$ cat src/rtl/bus_addr_serializer_pkg.sv
// Shared serial-bus definitions: address-phase FSM states, default widths,
// reserved slave IDs, and a helper that sizes the phase bit counter.
package bus_addr_serializer_pkg;

  localparam int unsigned DEF_SLV_BITS       = 2;
  localparam int unsigned DEF_MEM_ADDR_WIDTH = 12;

  // Slave ID 0 is never addressable; ID 1 may answer busy in the check slot.
  localparam int unsigned SLV_INVALID = 0;
  localparam int unsigned SLV_SPLIT   = 1;

  typedef enum logic [2:0] {
    ST_IDLE,
    ST_ARB,
    ST_SLV,
    ST_CHK,
    ST_ADDR
  } bus_state_e;

  // Counter must index the longest of the two shifted fields; never below 1 bit.
  function automatic int unsigned cnt_width(input int unsigned a, input int unsigned b);
    int unsigned m;
    m = (a > b) ? a : b;
    return (m < 2) ? 1 : $clog2(m);
  endfunction

endpackage

$ cat src/rtl/bus_addr_serializer_bit_counter.sv
// Up-counter with synchronous clear (priority) and increment enable.
// Ports: CLK, RSTN (async active-low), clr, inc, cnt.
module bit_counter #(
  parameter int unsigned W = 4
) (
  input  logic         CLK,
  input  logic         RSTN,
  input  logic         clr,
  input  logic         inc,
  output logic [W-1:0] cnt
);

  always_ff @(posedge CLK or negedge RSTN) begin
    if (!RSTN) begin
      cnt <= '0;
    end else if (clr) begin
      cnt <= '0;
    end else if (inc) begin
      cnt <= cnt + W'(1);
    end
  end

endmodule

$ cat src/rtl/bus_addr_serializer.sv
// Master-side serial address transmitter. Captures a slave ID and memory
// address, arbitrates for the bus, then shifts the ID, a one-cycle decoder
// check slot, and the address out LSB-first. Aborts when the split slave
// reports busy in the check slot.
// Ports:
//   CLK, RSTN                  clock, async active-low reset
//   M_REQ, M_SLAVE, M_ADDR     master request and target (sampled in IDLE)
//   M_RDY, M_DONE, M_SPLIT,    master status; DONE/SPLIT/ERR are 1-cycle pulses
//   M_ERR
//   B_REQ, B_GRANT             arbiter handshake
//   B_UTIL, A_ADD, B_BUS_OUT   bus in use, address-bit valid, serial data
//   B_SBSY                     split slave busy (looked at in the check slot)
module bus_addr_serializer
  import bus_addr_serializer_pkg::*;
#(
  parameter int unsigned SLV_BITS       = DEF_SLV_BITS,
  parameter int unsigned MEM_ADDR_WIDTH = DEF_MEM_ADDR_WIDTH
) (
  input  logic                      CLK,
  input  logic                      RSTN,
  input  logic                      M_REQ,
  input  logic [SLV_BITS-1:0]       M_SLAVE,
  input  logic [MEM_ADDR_WIDTH-1:0] M_ADDR,
  output logic                      M_RDY,
  output logic                      M_DONE,
  output logic                      M_SPLIT,
  output logic                      M_ERR,
  output logic                      B_REQ,
  input  logic                      B_GRANT,
  output logic                      B_UTIL,
  output logic                      A_ADD,
  output logic                      B_BUS_OUT,
  input  logic                      B_SBSY
);

  localparam int unsigned CNT_W = cnt_width(SLV_BITS, MEM_ADDR_WIDTH);

  localparam logic [CNT_W-1:0]    SLV_LAST  = CNT_W'(SLV_BITS - 1);
  localparam logic [CNT_W-1:0]    ADDR_LAST = CNT_W'(MEM_ADDR_WIDTH - 1);
  localparam logic [SLV_BITS-1:0] ID_INV    = SLV_BITS'(SLV_INVALID);
  localparam logic [SLV_BITS-1:0] ID_SPLIT  = SLV_BITS'(SLV_SPLIT);

  bus_state_e state_q, state_d;

  // slv_id_q keeps the untouched ID for the split check; the _sh copies shift.
  logic [SLV_BITS-1:0]       slv_id_q, slv_id_d;
  logic [SLV_BITS-1:0]       slv_sh_q, slv_sh_d;
  logic [MEM_ADDR_WIDTH-1:0] addr_sh_q, addr_sh_d;

  logic [CNT_W-1:0] cnt;
  logic             cnt_clr, cnt_inc;

  logic m_rdy_d, m_done_d, m_split_d, m_err_d;
  logic b_req_d, b_util_d, a_add_d, bus_d;

  // Counts the bit currently on the line within the SLV or ADDR phase.
  bit_counter #(
    .W (CNT_W)
  ) u_bit_counter (
    .CLK  (CLK),
    .RSTN (RSTN),
    .clr  (cnt_clr),
    .inc  (cnt_inc),
    .cnt  (cnt)
  );

  // State, capture registers and registered outputs.
  always_ff @(posedge CLK or negedge RSTN) begin
    if (!RSTN) begin
      state_q   <= ST_IDLE;
      slv_id_q  <= '0;
      slv_sh_q  <= '0;
      addr_sh_q <= '0;
      M_RDY     <= 1'b1;
      M_DONE    <= 1'b0;
      M_SPLIT   <= 1'b0;
      M_ERR     <= 1'b0;
      B_REQ     <= 1'b0;
      B_UTIL    <= 1'b0;
      A_ADD     <= 1'b0;
      B_BUS_OUT <= 1'b0;
    end else begin
      state_q   <= state_d;
      slv_id_q  <= slv_id_d;
      slv_sh_q  <= slv_sh_d;
      addr_sh_q <= addr_sh_d;
      M_RDY     <= m_rdy_d;
      M_DONE    <= m_done_d;
      M_SPLIT   <= m_split_d;
      M_ERR     <= m_err_d;
      B_REQ     <= b_req_d;
      B_UTIL    <= b_util_d;
      A_ADD     <= a_add_d;
      B_BUS_OUT <= bus_d;
    end
  end

  // Next state and next output values; outputs describe the coming cycle.
  always_comb begin
    state_d   = state_q;
    slv_id_d  = slv_id_q;
    slv_sh_d  = slv_sh_q;
    addr_sh_d = addr_sh_q;
    cnt_clr   = 1'b0;
    cnt_inc   = 1'b0;
    m_rdy_d   = 1'b0;
    m_done_d  = 1'b0;
    m_split_d = 1'b0;
    m_err_d   = 1'b0;
    b_req_d   = 1'b0;
    b_util_d  = 1'b0;
    a_add_d   = 1'b0;
    bus_d     = 1'b0;

    unique case (state_q)
      ST_IDLE: begin
        m_rdy_d = 1'b1;
        if (M_REQ) begin
          slv_id_d  = M_SLAVE;
          slv_sh_d  = M_SLAVE;
          addr_sh_d = M_ADDR;
          cnt_clr   = 1'b1;
          if (M_SLAVE == ID_INV) begin
            m_err_d = 1'b1;
          end else begin
            state_d = ST_ARB;
            m_rdy_d = 1'b0;
            b_req_d = 1'b1;
          end
        end
      end

      ST_ARB: begin
        if (B_GRANT) begin
          // First ID bit goes out in the very first SLV cycle.
          state_d  = ST_SLV;
          b_util_d = 1'b1;
          a_add_d  = 1'b1;
          bus_d    = slv_sh_q[0];
          slv_sh_d = slv_sh_q >> 1;
        end else begin
          b_req_d = 1'b1;
        end
      end

      ST_SLV: begin
        b_util_d = 1'b1;
        if (cnt == SLV_LAST) begin
          state_d = ST_CHK;
          cnt_clr = 1'b1;
        end else begin
          a_add_d  = 1'b1;
          bus_d    = slv_sh_q[0];
          slv_sh_d = slv_sh_q >> 1;
          cnt_inc  = 1'b1;
        end
      end

      ST_CHK: begin
        if ((slv_id_q == ID_SPLIT) && B_SBSY) begin
          state_d   = ST_IDLE;
          m_split_d = 1'b1;
          m_rdy_d   = 1'b1;
        end else begin
          state_d   = ST_ADDR;
          b_util_d  = 1'b1;
          a_add_d   = 1'b1;
          bus_d     = addr_sh_q[0];
          addr_sh_d = addr_sh_q >> 1;
          cnt_clr   = 1'b1;
        end
      end

      ST_ADDR: begin
        if (cnt == ADDR_LAST) begin
          state_d  = ST_IDLE;
          m_done_d = 1'b1;
          m_rdy_d  = 1'b1;
        end else begin
          b_util_d  = 1'b1;
          a_add_d   = 1'b1;
          bus_d     = addr_sh_q[0];
          addr_sh_d = addr_sh_q >> 1;
          cnt_inc   = 1'b1;
        end
      end

      default: begin
        state_d = ST_IDLE;
        m_rdy_d = 1'b1;
      end
    endcase
  end

endmodule

$ cat config.mk
export PLATFORM = asap7
export DESIGN_NAME = bus_addr_serializer
export DESIGN_NICKNAME = d
export VERILOG_FILES = /design/src/rtl/bus_addr_serializer_pkg.sv /design/src/rtl/bus_addr_serializer_bit_counter.sv /design/src/rtl/bus_addr_serializer.sv
export SDC_FILE = /design/constraint.sdc
export NUM_CORES = 1
export LEC_CHECK = 0
export BUFFER_PORTS_ARGS = -buffer_cell BUFx4_ASAP7_75t_R
export CORE_MARGIN = 1
export CORE_UTILIZATION = 62
export CORNER = TC
export CTS_CLUSTER_SIZE = 12
export DETAILED_ROUTE_END_ITERATION = 10
export PLACE_DENSITY = 0.95
export SLEW_MARGIN = 25
export SYNTH_ARGS = -nofsm -noshare
export SYNTH_HDL_FRONTEND = slang
export SYNTH_SLANG_ARGS = --single-unit
export TNS_END_PERCENT = 20
$ cat constraint.sdc
# times in ps, capacitances in fF
create_clock -name CLK -period 780 [get_ports CLK]
set_input_delay 78 -clock CLK [delete_from_list [all_inputs] [get_ports CLK]]
set_output_delay 78 -clock CLK [all_outputs]
set_load 0.5 [all_outputs]
### Yosys cells after proc, flatten, opt, wreduce, memory -nomap -nowiden

Cells that the tools add are included.

| operators by class | value |
|---|---|
| reductions and logical operators | 11 |
| multiplexer cells | 45 |
| $add $sub $neg | 1 |
| equality and inequality tests | 15 |

Operators by type and width:

| kind | count |
|---|---|
| 2-to-1 mux 12 bit | 3 |
| case mux 12 bit (3 select lines) | 1 |
| 2-to-1 mux 1 bit | 21 |
| 2-to-1 mux 3 bit | 6 |
| inequality test 2 bit, second input constant | 8 |
| case mux 1 bit (4 select lines) | 4 |
| case mux 3 bit (5 select lines) | 1 |
| 2-to-1 mux 4 bit | 2 |
| AND reduction 4 bit | 2 |
| == test 3 x 2 -> 1 bit, second input constant | 2 |
| 2-to-1 mux 2 bit | 3 |
| case mux 2 bit (3 select lines) | 1 |
| nonzero test 3 bit | 2 |
| AND reduction 5 bit | 1 |
| adder 4 x 1 -> 4 bit, second input constant | 1 |
| == test 4 x 1 -> 1 bit, second input constant | 1 |
| == test 4 bit, second input constant | 1 |
| case mux 1 bit (2 select lines) | 2 |
| == test 3 x 1 -> 1 bit, second input constant | 1 |
| == test 3 bit, second input constant | 1 |
| logical NOT 3 bit | 1 |
| case mux 1 bit (3 select lines) | 1 |
| == test 2 x 1 -> 1 bit, second input constant | 1 |
| logical NOT 2 bit | 1 |
| other kinds (4) | 4 |

| storage, ports and cells | value |
|---|---|
| input port bits | 19 |
| flip-flop bits (word level) | 31 |
| logic and storage cells | 85 |
| output and inout bits | 8 |

### Depth between registers and ports, before layout

Gate-level depths: netlist of run 1.

| depth | value |
|---|---|
| depth in word-level cells | 5 |
| depth in mapped cells | 8 |
| mapped depth without buffers | 5 |

### Modules after synthesis

A second synthesis of run 1 with hierarchy kept.

| second synthesis, totals | value |
|---|---|
| cells, all modules | 196 |
| area, all modules | 26.244 um^2 |

Modules (own cells, without submodules):

| module | instances | cells each | seq. area each (um^2) | area an instance (um^2) |
|---|---|---|---|---|
| bus_addr_serializer | 1 | 173 | 10.235 | 22.964 |
| bit_counter | 1 | 23 | 1.516 | 3.280 |

### Least setup slack after synthesis of run 1

Ideal clock, no wire load.

| timing path | value |
|---|---|
| path kind | reg-to-reg |
| from | register state_q[1] |
| to | register addr_sh_q[5] |
| path slack | 524.6 ps |
| required time | 756.6 ps |
| stages on the path, launching flop included | 7 |
| setup time | 23.4 ps |
| period minus slack after synthesis | 255.4 ps |
| path buffers | 1 |
| arrival | 231.9 ps |
| cells stage by stage | DFFASRHQNx1 NOR2x1 NAND2x1 OR3x1 BUFx3 AO21x1 OAI21x1 |

| between the ends | value |
|---|---|
| cells in the longest elaborated chain, start to end | 3 |
| elaborated cells between the ends (all ways) | 9 |
| those cells by class | eq/ne (5); mux (1); reduce/logical (3) |

RTL lines:

| element | RTL line | text |
|---|---|---|
| start, declared | bus_addr_serializer.sv:43 | `bus_state_e state_q, state_d;` |
| start signal, assigned | bus_addr_serializer.sv:83 | `state_q <= state_d;` |
| == test 3 bit, or another cell as far along | bus_addr_serializer.sv:115 | `unique case (state_q)` |
| inequality test 2 bit (no source line) / nonzero test 3 bit (equally long branches) | - |  |
| AND reduction 4 bit (no source line) | - |  |
| end signal, assigned | bus_addr_serializer.sv:86 | `addr_sh_q <= addr_sh_d;` |
| end, declared | bus_addr_serializer.sv:48 | `logic [MEM_ADDR_WIDTH-1:0] addr_sh_q, addr_sh_d;` |

Several ways; a longest one is shown, not always the timed one.
A chain may end at the register's enable or synchronous reset.

### Final worst setup path of run 1

| timing path | value |
|---|---|
| from | register state_q[0] |
| to | register addr_sh_q[9] |

The elaborated chain is that of the path after synthesis.

==> results of run 1 <==
[how the worst max path moves through the flow]
stage	from	end	slack, ps	cells past startpoint
floorplan	state_q[1]	addr_sh_q[5]	525	6
global placement	state_q[0]	addr_sh_q[9]	445	5
detailed placement	state_q[0]	addr_sh_q[4]	438	5
CTS	state_q[0]	addr_sh_q[4]	432	5
global route	state_q[0]	addr_sh_q[1]	417	5
finish	state_q[0]	addr_sh_q[9]	427	5
[kinds of logic (layout without fill, tap and decap cells)]
kind of cell | Yosys count | in the layout | share of synthesized area [%]
buffers and inverters | 42 | 66 | 9.73
flip-flops | 31 | 31 | 46.7
other | 1 | 31 | 0.174
AND/OR/NAND/NOR | 44 | 44 | 16.5
AO/OA/AOI/OAI | 64 | 64 | 26.3
XOR/XNOR | 1 | 1 | 0.637
[state kept, by name (all words and copies together), names as in the netlist, 2 cells and up]
name and cells:
slv_sh_q 2, addr_sh_q 12, state_q 3, u_bit_counter.cnt 4, slv_id_q 2
[placed cells by master (no fill, tap or decap)]
cell          n
AOI211x1      1
NAND3x1       1
OAI21x1       6
BUFx2         6
XNOR2x2       1
AO21x1       32
NOR3x1        1
TIEHIx1      31
NAND2x2       1
OR4x1         2
DFFASRHQNx1  31
AND3x1       14
AO22x1        5
AOI21x1       2
NAND2x1       6
AOI22x1       1
OR3x1         3
INVx1        32
AO21x2        1
AND2x2        3
OA211x2       3
OR2x2         3
NOR2x1        6
OA21x2       12
OA221x2       1
AND4x1        4
BUFx8         2
BUFx4        26
[metrics by stage]
step | utilization [%] | total power, mW | std cells | instance area [sq um] | hold slack, ps
CTS | 77.0 | 0.227 | 283 | 30.2 | 34.8
global route | 77.0 | 0.234 | 283 | 30.2 | 33.2
global placement | 75.0 | 0.194 | 275 | 29.4 | 58.2
floorplan | - | 0.187 | 213 | 26.5 | 51.3
detailed placement | 75.0 | 0.196 | 275 | 29.4 | 61.6
finish | 77.0 | 0.227 | 283 | 30.2 | 33.0
[critical path, cell delays in order (launching register included)]
cell and delay (ps):
DFFASRHQNx1 87, NOR2x1 28, NAND2x1 47, OR3x1 81, NAND2x2 56, OA21x2 35
[metal layers]
metal	track usage (%)	part of all wire, %	up-vias
M7	0	0	-
M3	14.5	46	127
M5	3.49	5.4	0
M4	3.45	14	23
M6	0	0	0
M2	17.9	35	916
M1	-	-	687
[power by group]
part,switching [mW],internal [mW],leakage (nW)
logic,0.0537,0.0584,13.6
registers,0.0130,0.0703,5.21
clock network,0.0150,0.0162,0.887
[final cells by class]
cell class / count / area [sq um] / share of cell area, %
tap: 46 / 1.34 / 4.44
inverter: 32 / 1.40 / 4.63
timing repair buffer: 26 / 2.65 / 8.78
clock buffer: 8 / 0.787 / 2.61
sequential: 31 / 11.8 / 38.9
multi-input combinational: 109 / 10.9 / 36.1
tie: 31 / 1.36 / 4.49
==> summary.txt, run 1 <==
run status: finished clean
final WL: 409 um
area grow syn2layout: 20.0%
leading post-synthesis cells by cell area: DFFASRHQNx1 (47%), AO21x1 (11%), INVx1 (5.6%)
Die Ht: 8.37 um
ys flop type: DFFASRHQNx1
Worst Hold Class: primary input to async pin
dpl hpwl: 314 um
Max Root-Sink Buffers: 2
first-pass GRT wire length: 687 um
M4 WL post-DR: 56 um
drt first pass iters: 3
Starting DRT DRC Count: 26
GRT Total Usage: 7.93%
wire per inst: 1.45 um
Mapped Area: 25.2 sq um
Least-Margin Pin Slew: 119 ps
CTS Hold Bufs: 0
R2R setup slack: 427 ps
H-tree depth: 2
synthesized area per cell: 0.138 sq um
top cell type by total area after synthesis: DFFASRHQNx1
launch point of the worst reg-to-reg path: state_q[0]
IR drop worst, VDD: 2.44 mV
M3 WL: 187 um
post-CTS setup buffers: 0
Crit Path Max Fanout: 15
core area: 39.2 sq um
Initial Utilization: 64.1%
Distinct cells, synth: 28
leakage power: 19.7 nW
vias in the first global route: 1578
DIE AREA: 70.1 sq um
Mapped Cells: 183
FILL cells: 178
flops & latches, synth: 31
Ports: 27
maximum clock frequency: 2830 MHz
Clock Pin Slew Worst Setup and Hold Paths: 28 ps
Crit Reg-Reg Endpoint: addr_sh_q[9]
Hold Fails Final Rpt: 0
drt drc: 0
fin crit period: 353 ps
Async SR Flop Fraction: 100%
Final Cycle Share: 45.2%
WP data required: 814 ps
CP arrival: 387 ps
Clock Skew: 4.05 ps
DR vias/cell: 6.19
Max Slew Vio Count: 0
Row Count: 23
Antenna Nets Post-Route: 0
gpl congestion: 0.499
cell chosen for the clock root: BUFx2
Max-slew headroom: 62.9%
TritonCTS clock tree: built
YS warnings: 1
WL M2: 143 um
reg2reg path depth: 5
PD cells: 7500 mW/mm^2
Final setup viols: 0
post-route setup slack: 427 ps
sequential share of the synthesized area: 46.7%
setup_tns: 0 ps
max-cap viol count: 0
CTS resizes: 0
largest net degree at the start of global routing: 32
Setup WS pre-CTS: 438 ps
crit path kind: register to register
final net count: 255
Die W: 8.37 um
Worst-Skew Late Latency: 50 ps
layout cell share with drive strength beyond 1: 24.9%
Post-synth top cells: AO21x1 (32), INVx1 (32), DFFASRHQNx1 (31)
n_diodes: 0
Clock Sinks: 31
Yosys top cell area share: 46.7%
DR vias: 1753
Setup crit start kind: register
unrepaired setup endpoints after global routing: false
TritonCTS Buffers: 5
Remaining Overflow, GRT: 0
port bufs: 26
Worst Setup End Kind: register
(Power assumes the default switching activity.)
==> inputs of run 2 (changes only) <==
--- a/config.mk
+++ b/config.mk
@@ -7,11 +7,11 @@
 export LEC_CHECK = 0
 export BUFFER_PORTS_ARGS = -buffer_cell BUFx4_ASAP7_75t_R
 export CORE_MARGIN = 1
-export CORE_UTILIZATION = 62
+export CORE_UTILIZATION = 52
 export CORNER = TC
 export CTS_CLUSTER_SIZE = 12
 export DETAILED_ROUTE_END_ITERATION = 10
-export PLACE_DENSITY = 0.95
+export PLACE_DENSITY = 0.9
 export SLEW_MARGIN = 25
 export SYNTH_ARGS = -nofsm -noshare
 export SYNTH_HDL_FRONTEND = slang
==> constraint.sdc (replaced) <==
# times in ps, capacitances in fF
create_clock -name CLK -period 290 [get_ports CLK]
set_input_delay 29 -clock CLK [delete_from_list [all_inputs] [get_ports CLK]]
set_output_delay 29 -clock CLK [all_outputs]
set_load 0.5 [all_outputs]
==> run 2 against run 1 <==
Core utilization fell by 11 points. Total power rose to 2.7 times the previous value. Worst hold slack lost 33 ps. Clock-buffer cell count stayed put. Critical path type unchanged. Critical endpoint is now addr_sh_q[6]. Clock skew rose by 1.2 ps. Register-to-register slack worse by 420 ps. Sequential share of layout area is 0.95 points lower. Die area increased by 14%. Sequential power rose to 2.7 times the previous value.
==> summary.txt, run 2 (synthesized netlist as in run 1, its figures left out) <==
run status: finished clean
final WL: 424 um
Clock Pin Slew Worst Setup and Hold Paths: 30 ps
Clock Sinks: 31
Antenna Nets Post-Route: 0
PD cells: 19800 mW/mm^2
DIE AREA: 80.2 sq um
gpl congestion: 0.499
final net count: 262
H-tree depth: 2
Die Ht: 8.96 um
maximum clock frequency: 3560 MHz
Remaining Overflow, GRT: 0
Clock Skew: 5.27 ps
commonest non-fill, non-tap cells in the layout: INVx1 (32), AO21x1 (32), DFFASRHQNx1 (31), TIEHIx1 (31), BUFx4 (26)
port bufs: 26
Largest Register: addr_sh_q
Top Registers: addr_sh_q: 12 flops, u_bit_counter.cnt: 4 flops, state_q: 3 flops
non-filler cells, final: 294
Gate power share: 50.8%
internal power: 391 uW
drt drc: 0
CP arrival: 313 ps
vias in the first global route: 1667
largest net degree at the start of global routing: 32
Least-Margin Pin Slew: 74.1 ps
Power Total: 614 uW
leakage power: 20.9 nW
switching power: 223 uW
Worst Hold Class: primary input to async pin
crit path kind: register to register
Final Cycle Share: 96.8%
Max Slew Vio Count: 0
area grow syn2layout: 23.1%
Max Root-Sink Buffers: 2
Die W: 8.96 um
launch point of the worst reg-to-reg path: state_q[0]
worst hold slack: 0.339 ps
Max-slew headroom: 76.8%
Final setup viols: 0
IR drop worst, VDD: 4.44 mV
Starting DRT DRC Count: 31
Ports: 27
post-route setup slack: 9.33 ps
cell chosen for the clock root: BUFx2
sw frac: 36.3%
Crit Path Max Fanout: 13
first-pass GRT wire length: 695 um
GRT Total Usage: 6.87%
placed cell count: 285
Setup WS pre-CTS: 17.2 ps
Worst Setup End Kind: register
Worst-Skew Late Latency: 50 ps
Setup crit start kind: register
n_diodes: 0
FILL cells: 247
TritonCTS Buffers: 5
drt first pass iters: 2
layout cell share with drive strength beyond 1: 27.5%
Initial Utilization: 53.9%
Worst Setup SP: state_q[0]
setup_tns: 0 ps
Row Count: 25
unrepaired setup endpoints after global routing: false
wire per inst: 1.44 um
Largest register FFs: 12
DR vias/cell: 6.19
Seq pwr share: 36.3%
core area: 46.7 sq um
Hold Fails Final Rpt: 0
WP data required: 322 ps
dpl hpwl: 317 um
clock power share: 12.9%
TritonCTS clock tree: built
fin crit period: 281 ps
max-cap viol count: 0
DR vias: 1820
-- run 2: cell count changes in the layout (fill, tap and decap cells not counted) --
| cell | before | now |
|---|---|---|
| BUFx3 | 0 | 5 |
| BUFx2 | 6 | 8 |
| BUFx6f | 0 | 1 |
| NAND2x2 | 1 | 2 |
| BUFx10 | 0 | 1 |
| NAND2x1 | 6 | 5 |
| BUFx8 | 2 | 0 |
-- run 2: worst paths after layout --
path / to / slack [ps] / cells past startpoint
worst max register to register: addr_sh_q[6] / 9 / 5
max in group asynchronous: M_RDY / 239 / 2
worst max-delay path: addr_sh_q[6] / 9 / 5
min in group CLK: M_ERR / 4 / 3
worst min register to register: addr_sh_q[10] / 57 / 1
worst min-delay path: slv_sh_q[0] / 0.3 / 2
-- run 2: layout make-up --
class	count	area (sq um)	area share [%]
repair buffers	33	3.31	10.7
well taps	50	1.46	4.71
flip-flops and latches	31	11.8	37.9
multi-input cells	109	11.0	35.5
inverters	32	1.40	4.52
clock buffers	8	0.714	2.31
tie cells	31	1.36	4.38
-- run 2: critical path: stages, from the launching register on --
cell and delay [ps]:
DFFASRHQNx1 87, NOR2x1 28, AO21x1 26, AO21x2 44, NAND2x2 40, OA21x2 32
-- run 2: per-stage QoR --
step                util (%)  instance area, sq um
floorplan                  -                  26.5
global placement        64.6                  30.1
detailed placement      64.6                  30.1
CTS                     66.3                  30.9
global route            66.4                  31.0
finish                  66.4                  31.0
-- run 2: power groups by stage --
| stage | clock, mW | sequential (mW) | combinational, mW |
|---|---|---|---|
| detailed placement | 0 | 0.227 | 0.308 |
| global placement | 0 | 0.225 | 0.305 |
| floorplan | 0 | 0.218 | 0.285 |
| CTS | 0.0802 | 0.223 | 0.310 |
| finish | 0.0792 | 0.223 | 0.312 |
| global route | 0.0834 | 0.226 | 0.326 |
-- run 2: repair_timing --
item	CTS	global route
gates resized for setup	0	1
endpoints found under the hold margin	31	0
setup buffers	0	0
hold buffers	1	0
endpoints found under the setup margin	0	4
-- run 2: per-layer routing --
metal	wire (um)	vias up	GRT usage [%]
M7	0	-	0
M6	0	0	0
M5	26	0	3.24
M4	42	21	2.57
M3	206	116	13.2
M2	148	982	14.8
M1	-	701	-
==> inputs of run 3 (changes only) <==
--- a/config.mk
+++ b/config.mk
@@ -5,9 +5,10 @@
 export SDC_FILE = /design/constraint.sdc
 export NUM_CORES = 1
 export LEC_CHECK = 0
+export ABC_AREA = 1
 export BUFFER_PORTS_ARGS = -buffer_cell BUFx4_ASAP7_75t_R
 export CORE_MARGIN = 1
-export CORE_UTILIZATION = 52
+export CORE_UTILIZATION = 53
 export CORNER = TC
 export CTS_CLUSTER_SIZE = 12
 export DETAILED_ROUTE_END_ITERATION = 10
==> run 3 against run 2 <==
First-iteration DRC count is 35% lower. Global-route usage rose by 0.63 points. Critical path type unchanged. Largest power group unchanged. Via count is 21% higher. Sequential share of layout area fell by 7.6 points. Routed wire length increased by 29%. Flip-flop and latch count is the same. Combinational power increased by 71%. Clock power rose by 7.1%. Synthesized area up 25%. Register-to-register slack about the same. Core utilization is 0.95 points higher. Worst hold slack better by 5.1 ps.
==> summary.txt, run 3 <==
run status: finished clean
Util after Layout: 67.3%
Post-synth top cells: NAND2x1 (52), INVx1 (36), DFFASRHQNx1 (31)
Remaining Overflow, GRT: 0
port bufs: 26
DIE AREA: 93.9 sq um
GRT Total Usage: 7.50%
dpl hpwl: 417 um
fin crit period: 281 ps
Least-Margin Pin Slew: 77.0 ps
area grow syn2layout: 23.6%
setup_tns: 0 ps
WP data required: 323 ps
n_diodes: 0
commonest non-fill, non-tap cell in the layout: NAND2x1
layout cell share with drive strength beyond 1: 23.1%
CP arrival: 314 ps
H-tree depth: 2
core area: 57.6 sq um
Starting DRT DRC Count: 20
cell chosen for the clock root: BUFx2
Die W: 9.69 um
Top Registers: addr_sh_q: 12 flops, u_bit_counter.cnt: 4 flops, state_q: 3 flops
Worst-Skew Late Latency: 51 ps
Initial Utilization: 54.5%
leading post-synthesis cells by cell area: DFFASRHQNx1 (37%), NAND2x1 (15%), NAND3x1 (14%)
leakage power: 26.1 nW
final net count: 330
first-pass GRT wire length: 915 um
drt first pass iters: 2
Worst Hold Class: primary input to register
Antenna Nets Post-Route: 0
Mapped Cells: 235
YS warnings: 1
PD cells: 21500 mW/mm^2
largest family of logic cells by synthesized area: simple AND/OR/NAND/NOR gates
Crit Path Max Fanout: 7
Yosys top cell area share: 37.5%
ys flop type: DFFASRHQNx1
FILL cells: 280
Setup crit start kind: register
DR vias: 2204
Async SR Flop Fraction: 100%
flops & latches, synth: 31
placed cell count: 351
largest net degree at the start of global routing: 32
max-cap viol count: 0
Clock Skew: 4.86 ps
compound-cell area share of the yosys netlist: 13.6%
Max-slew headroom: 75.9%
count leader, synth: NAND2x1
Hold Fails Final Rpt: 0
Clock Pin Slew Worst Setup and Hold Paths: 29 ps
vias in the first global route: 2139
Worst Setup SP: state_q[2]
XOR/XNOR Fraction of Synth Area: 0%
wire per inst: 1.49 um
TritonCTS Buffers: 5
synthesized area per cell: 0.133 sq um
crit path kind: register to register
gpl congestion: 0.549
final WL: 548 um
Row Count: 28
Die Ht: 9.69 um
Max Root-Sink Buffers: 2
Final Cycle Share: 96.9%
adder-cell share of the synthesized area: 0%
Largest Register: addr_sh_q
maximum clock frequency: 3560 MHz
Hold Crit Start: B_GRANT
Final setup viols: 0
Distinct cells, synth: 21
DR vias/cell: 5.99
launch point of the worst reg-to-reg path: state_q[2]
TritonCTS clock tree: built
drt drc: 0
non-filler cells, final: 368
Worst Setup End Kind: register
top cell type by total area after synthesis: DFFASRHQNx1
Largest register FFs: 12
simple-gate share of the synthesized area: 40.1%
Mapped Area: 31.4 sq um
Max Slew Vio Count: 0
sequential share of the synthesized area: 37.5%
commonest non-fill, non-tap cells in the layout: NAND2x1 (52), INVx1 (36), DFFASRHQNx1 (31), TIEHIx1 (31)
Ports: 27
Clock Sinks: 31
IR drop worst, VDD: 6.34 mV
run 3: kinds of logic (layout without fill, tap and decap cells):
group / count (synthesis) / in the layout
flops: 31 / 31
other cells: 1 / 31
compound gates: 38 / 38
simple gates: 117 / 117
buf+inv: 48 / 95
run 3: final cells by class:
type | instances | area [sq um] | share of cell area [%]
Clock buffer | 8 | 0.787 | 2.03
Tap cell | 56 | 1.63 | 4.21
Multi-Input combinational cell | 155 | 16.8 | 43.5
Tie cell | 31 | 1.36 | 3.50
Sequential cell | 31 | 11.8 | 30.3
Inverter | 38 | 1.69 | 4.36
Timing Repair Buffer | 49 | 4.69 | 12.1
run 3: through the flow:
| step | total power, mW | hold WS [ps] | setup slack [ps] | area, sq um |
|---|---|---|---|---|
| finish | 0.833 | 5.41 | 9.07 | 38.8 |
| global route | 0.865 | 1.75 | -0.361 | 38.8 |
| CTS | 0.819 | 1.61 | 5.17 | 38.4 |
| detailed placement | 0.725 | 46.0 | -6.76 | 37.1 |
| global placement | 0.714 | 46.0 | 4.37 | 37.1 |
| floorplan | 0.654 | 2.33 | 15.1 | 32.7 |
run 3: repair_timing:
item,CTS,global route
hold endpoints to repair,31,2
pin swaps,0,1
setup buffers,4,3
cloned,0,0
setup endpoints to repair,12,12
gates resized for setup,0,0
hold buffers,1,1
run 3: report_power, final:
| part | total (mW) | internal [mW] | switching (mW) | leakage (nW) |
|---|---|---|---|---|
| Clock | 0.0848 | 0.0437 | 0.0410 | 0.887 |
| Combinational | 0.534 | 0.206 | 0.328 | 20.2 |
| Sequential | 0.215 | 0.189 | 0.0254 | 5.03 |
| Total | 0.833 | 0.439 | 0.394 | 26.1 |
run 3: path summary, 6_finish.rpt:
check | slack, ps | end | cells past startpoint
worst max register to register | 9 | addr_sh_q[0] | 8
min in group asynchronous | 15 | A_ADD | 3
worst min-delay path | 5 | state_q[1] | 2
max in group asynchronous | 228 | M_RDY | 3
worst min register to register | 68 | addr_sh_q[7] | 3
worst max-delay path | 9 | addr_sh_q[0] | 8
run 3: routing by layer:
metal  track usage (%)  vias to the layer above  wire, um
M6                   0                        0         0
M3                16.1                      134       292
M5                4.00                        0        27
M7                   0                        -         0
M2                15.1                     1190       175
M4                1.31                       27        52
M1                   -                      853         -
run 3: critical path: stages (launching register included):
cell and delay [ps]:
DFFASRHQNx1 84, INVx2 30, NOR3x1 28, NAND2x1 30, NAND2x1 19, NOR2x2 18, BUFx6f 25, NAND3x1 13
NAND2x1 13
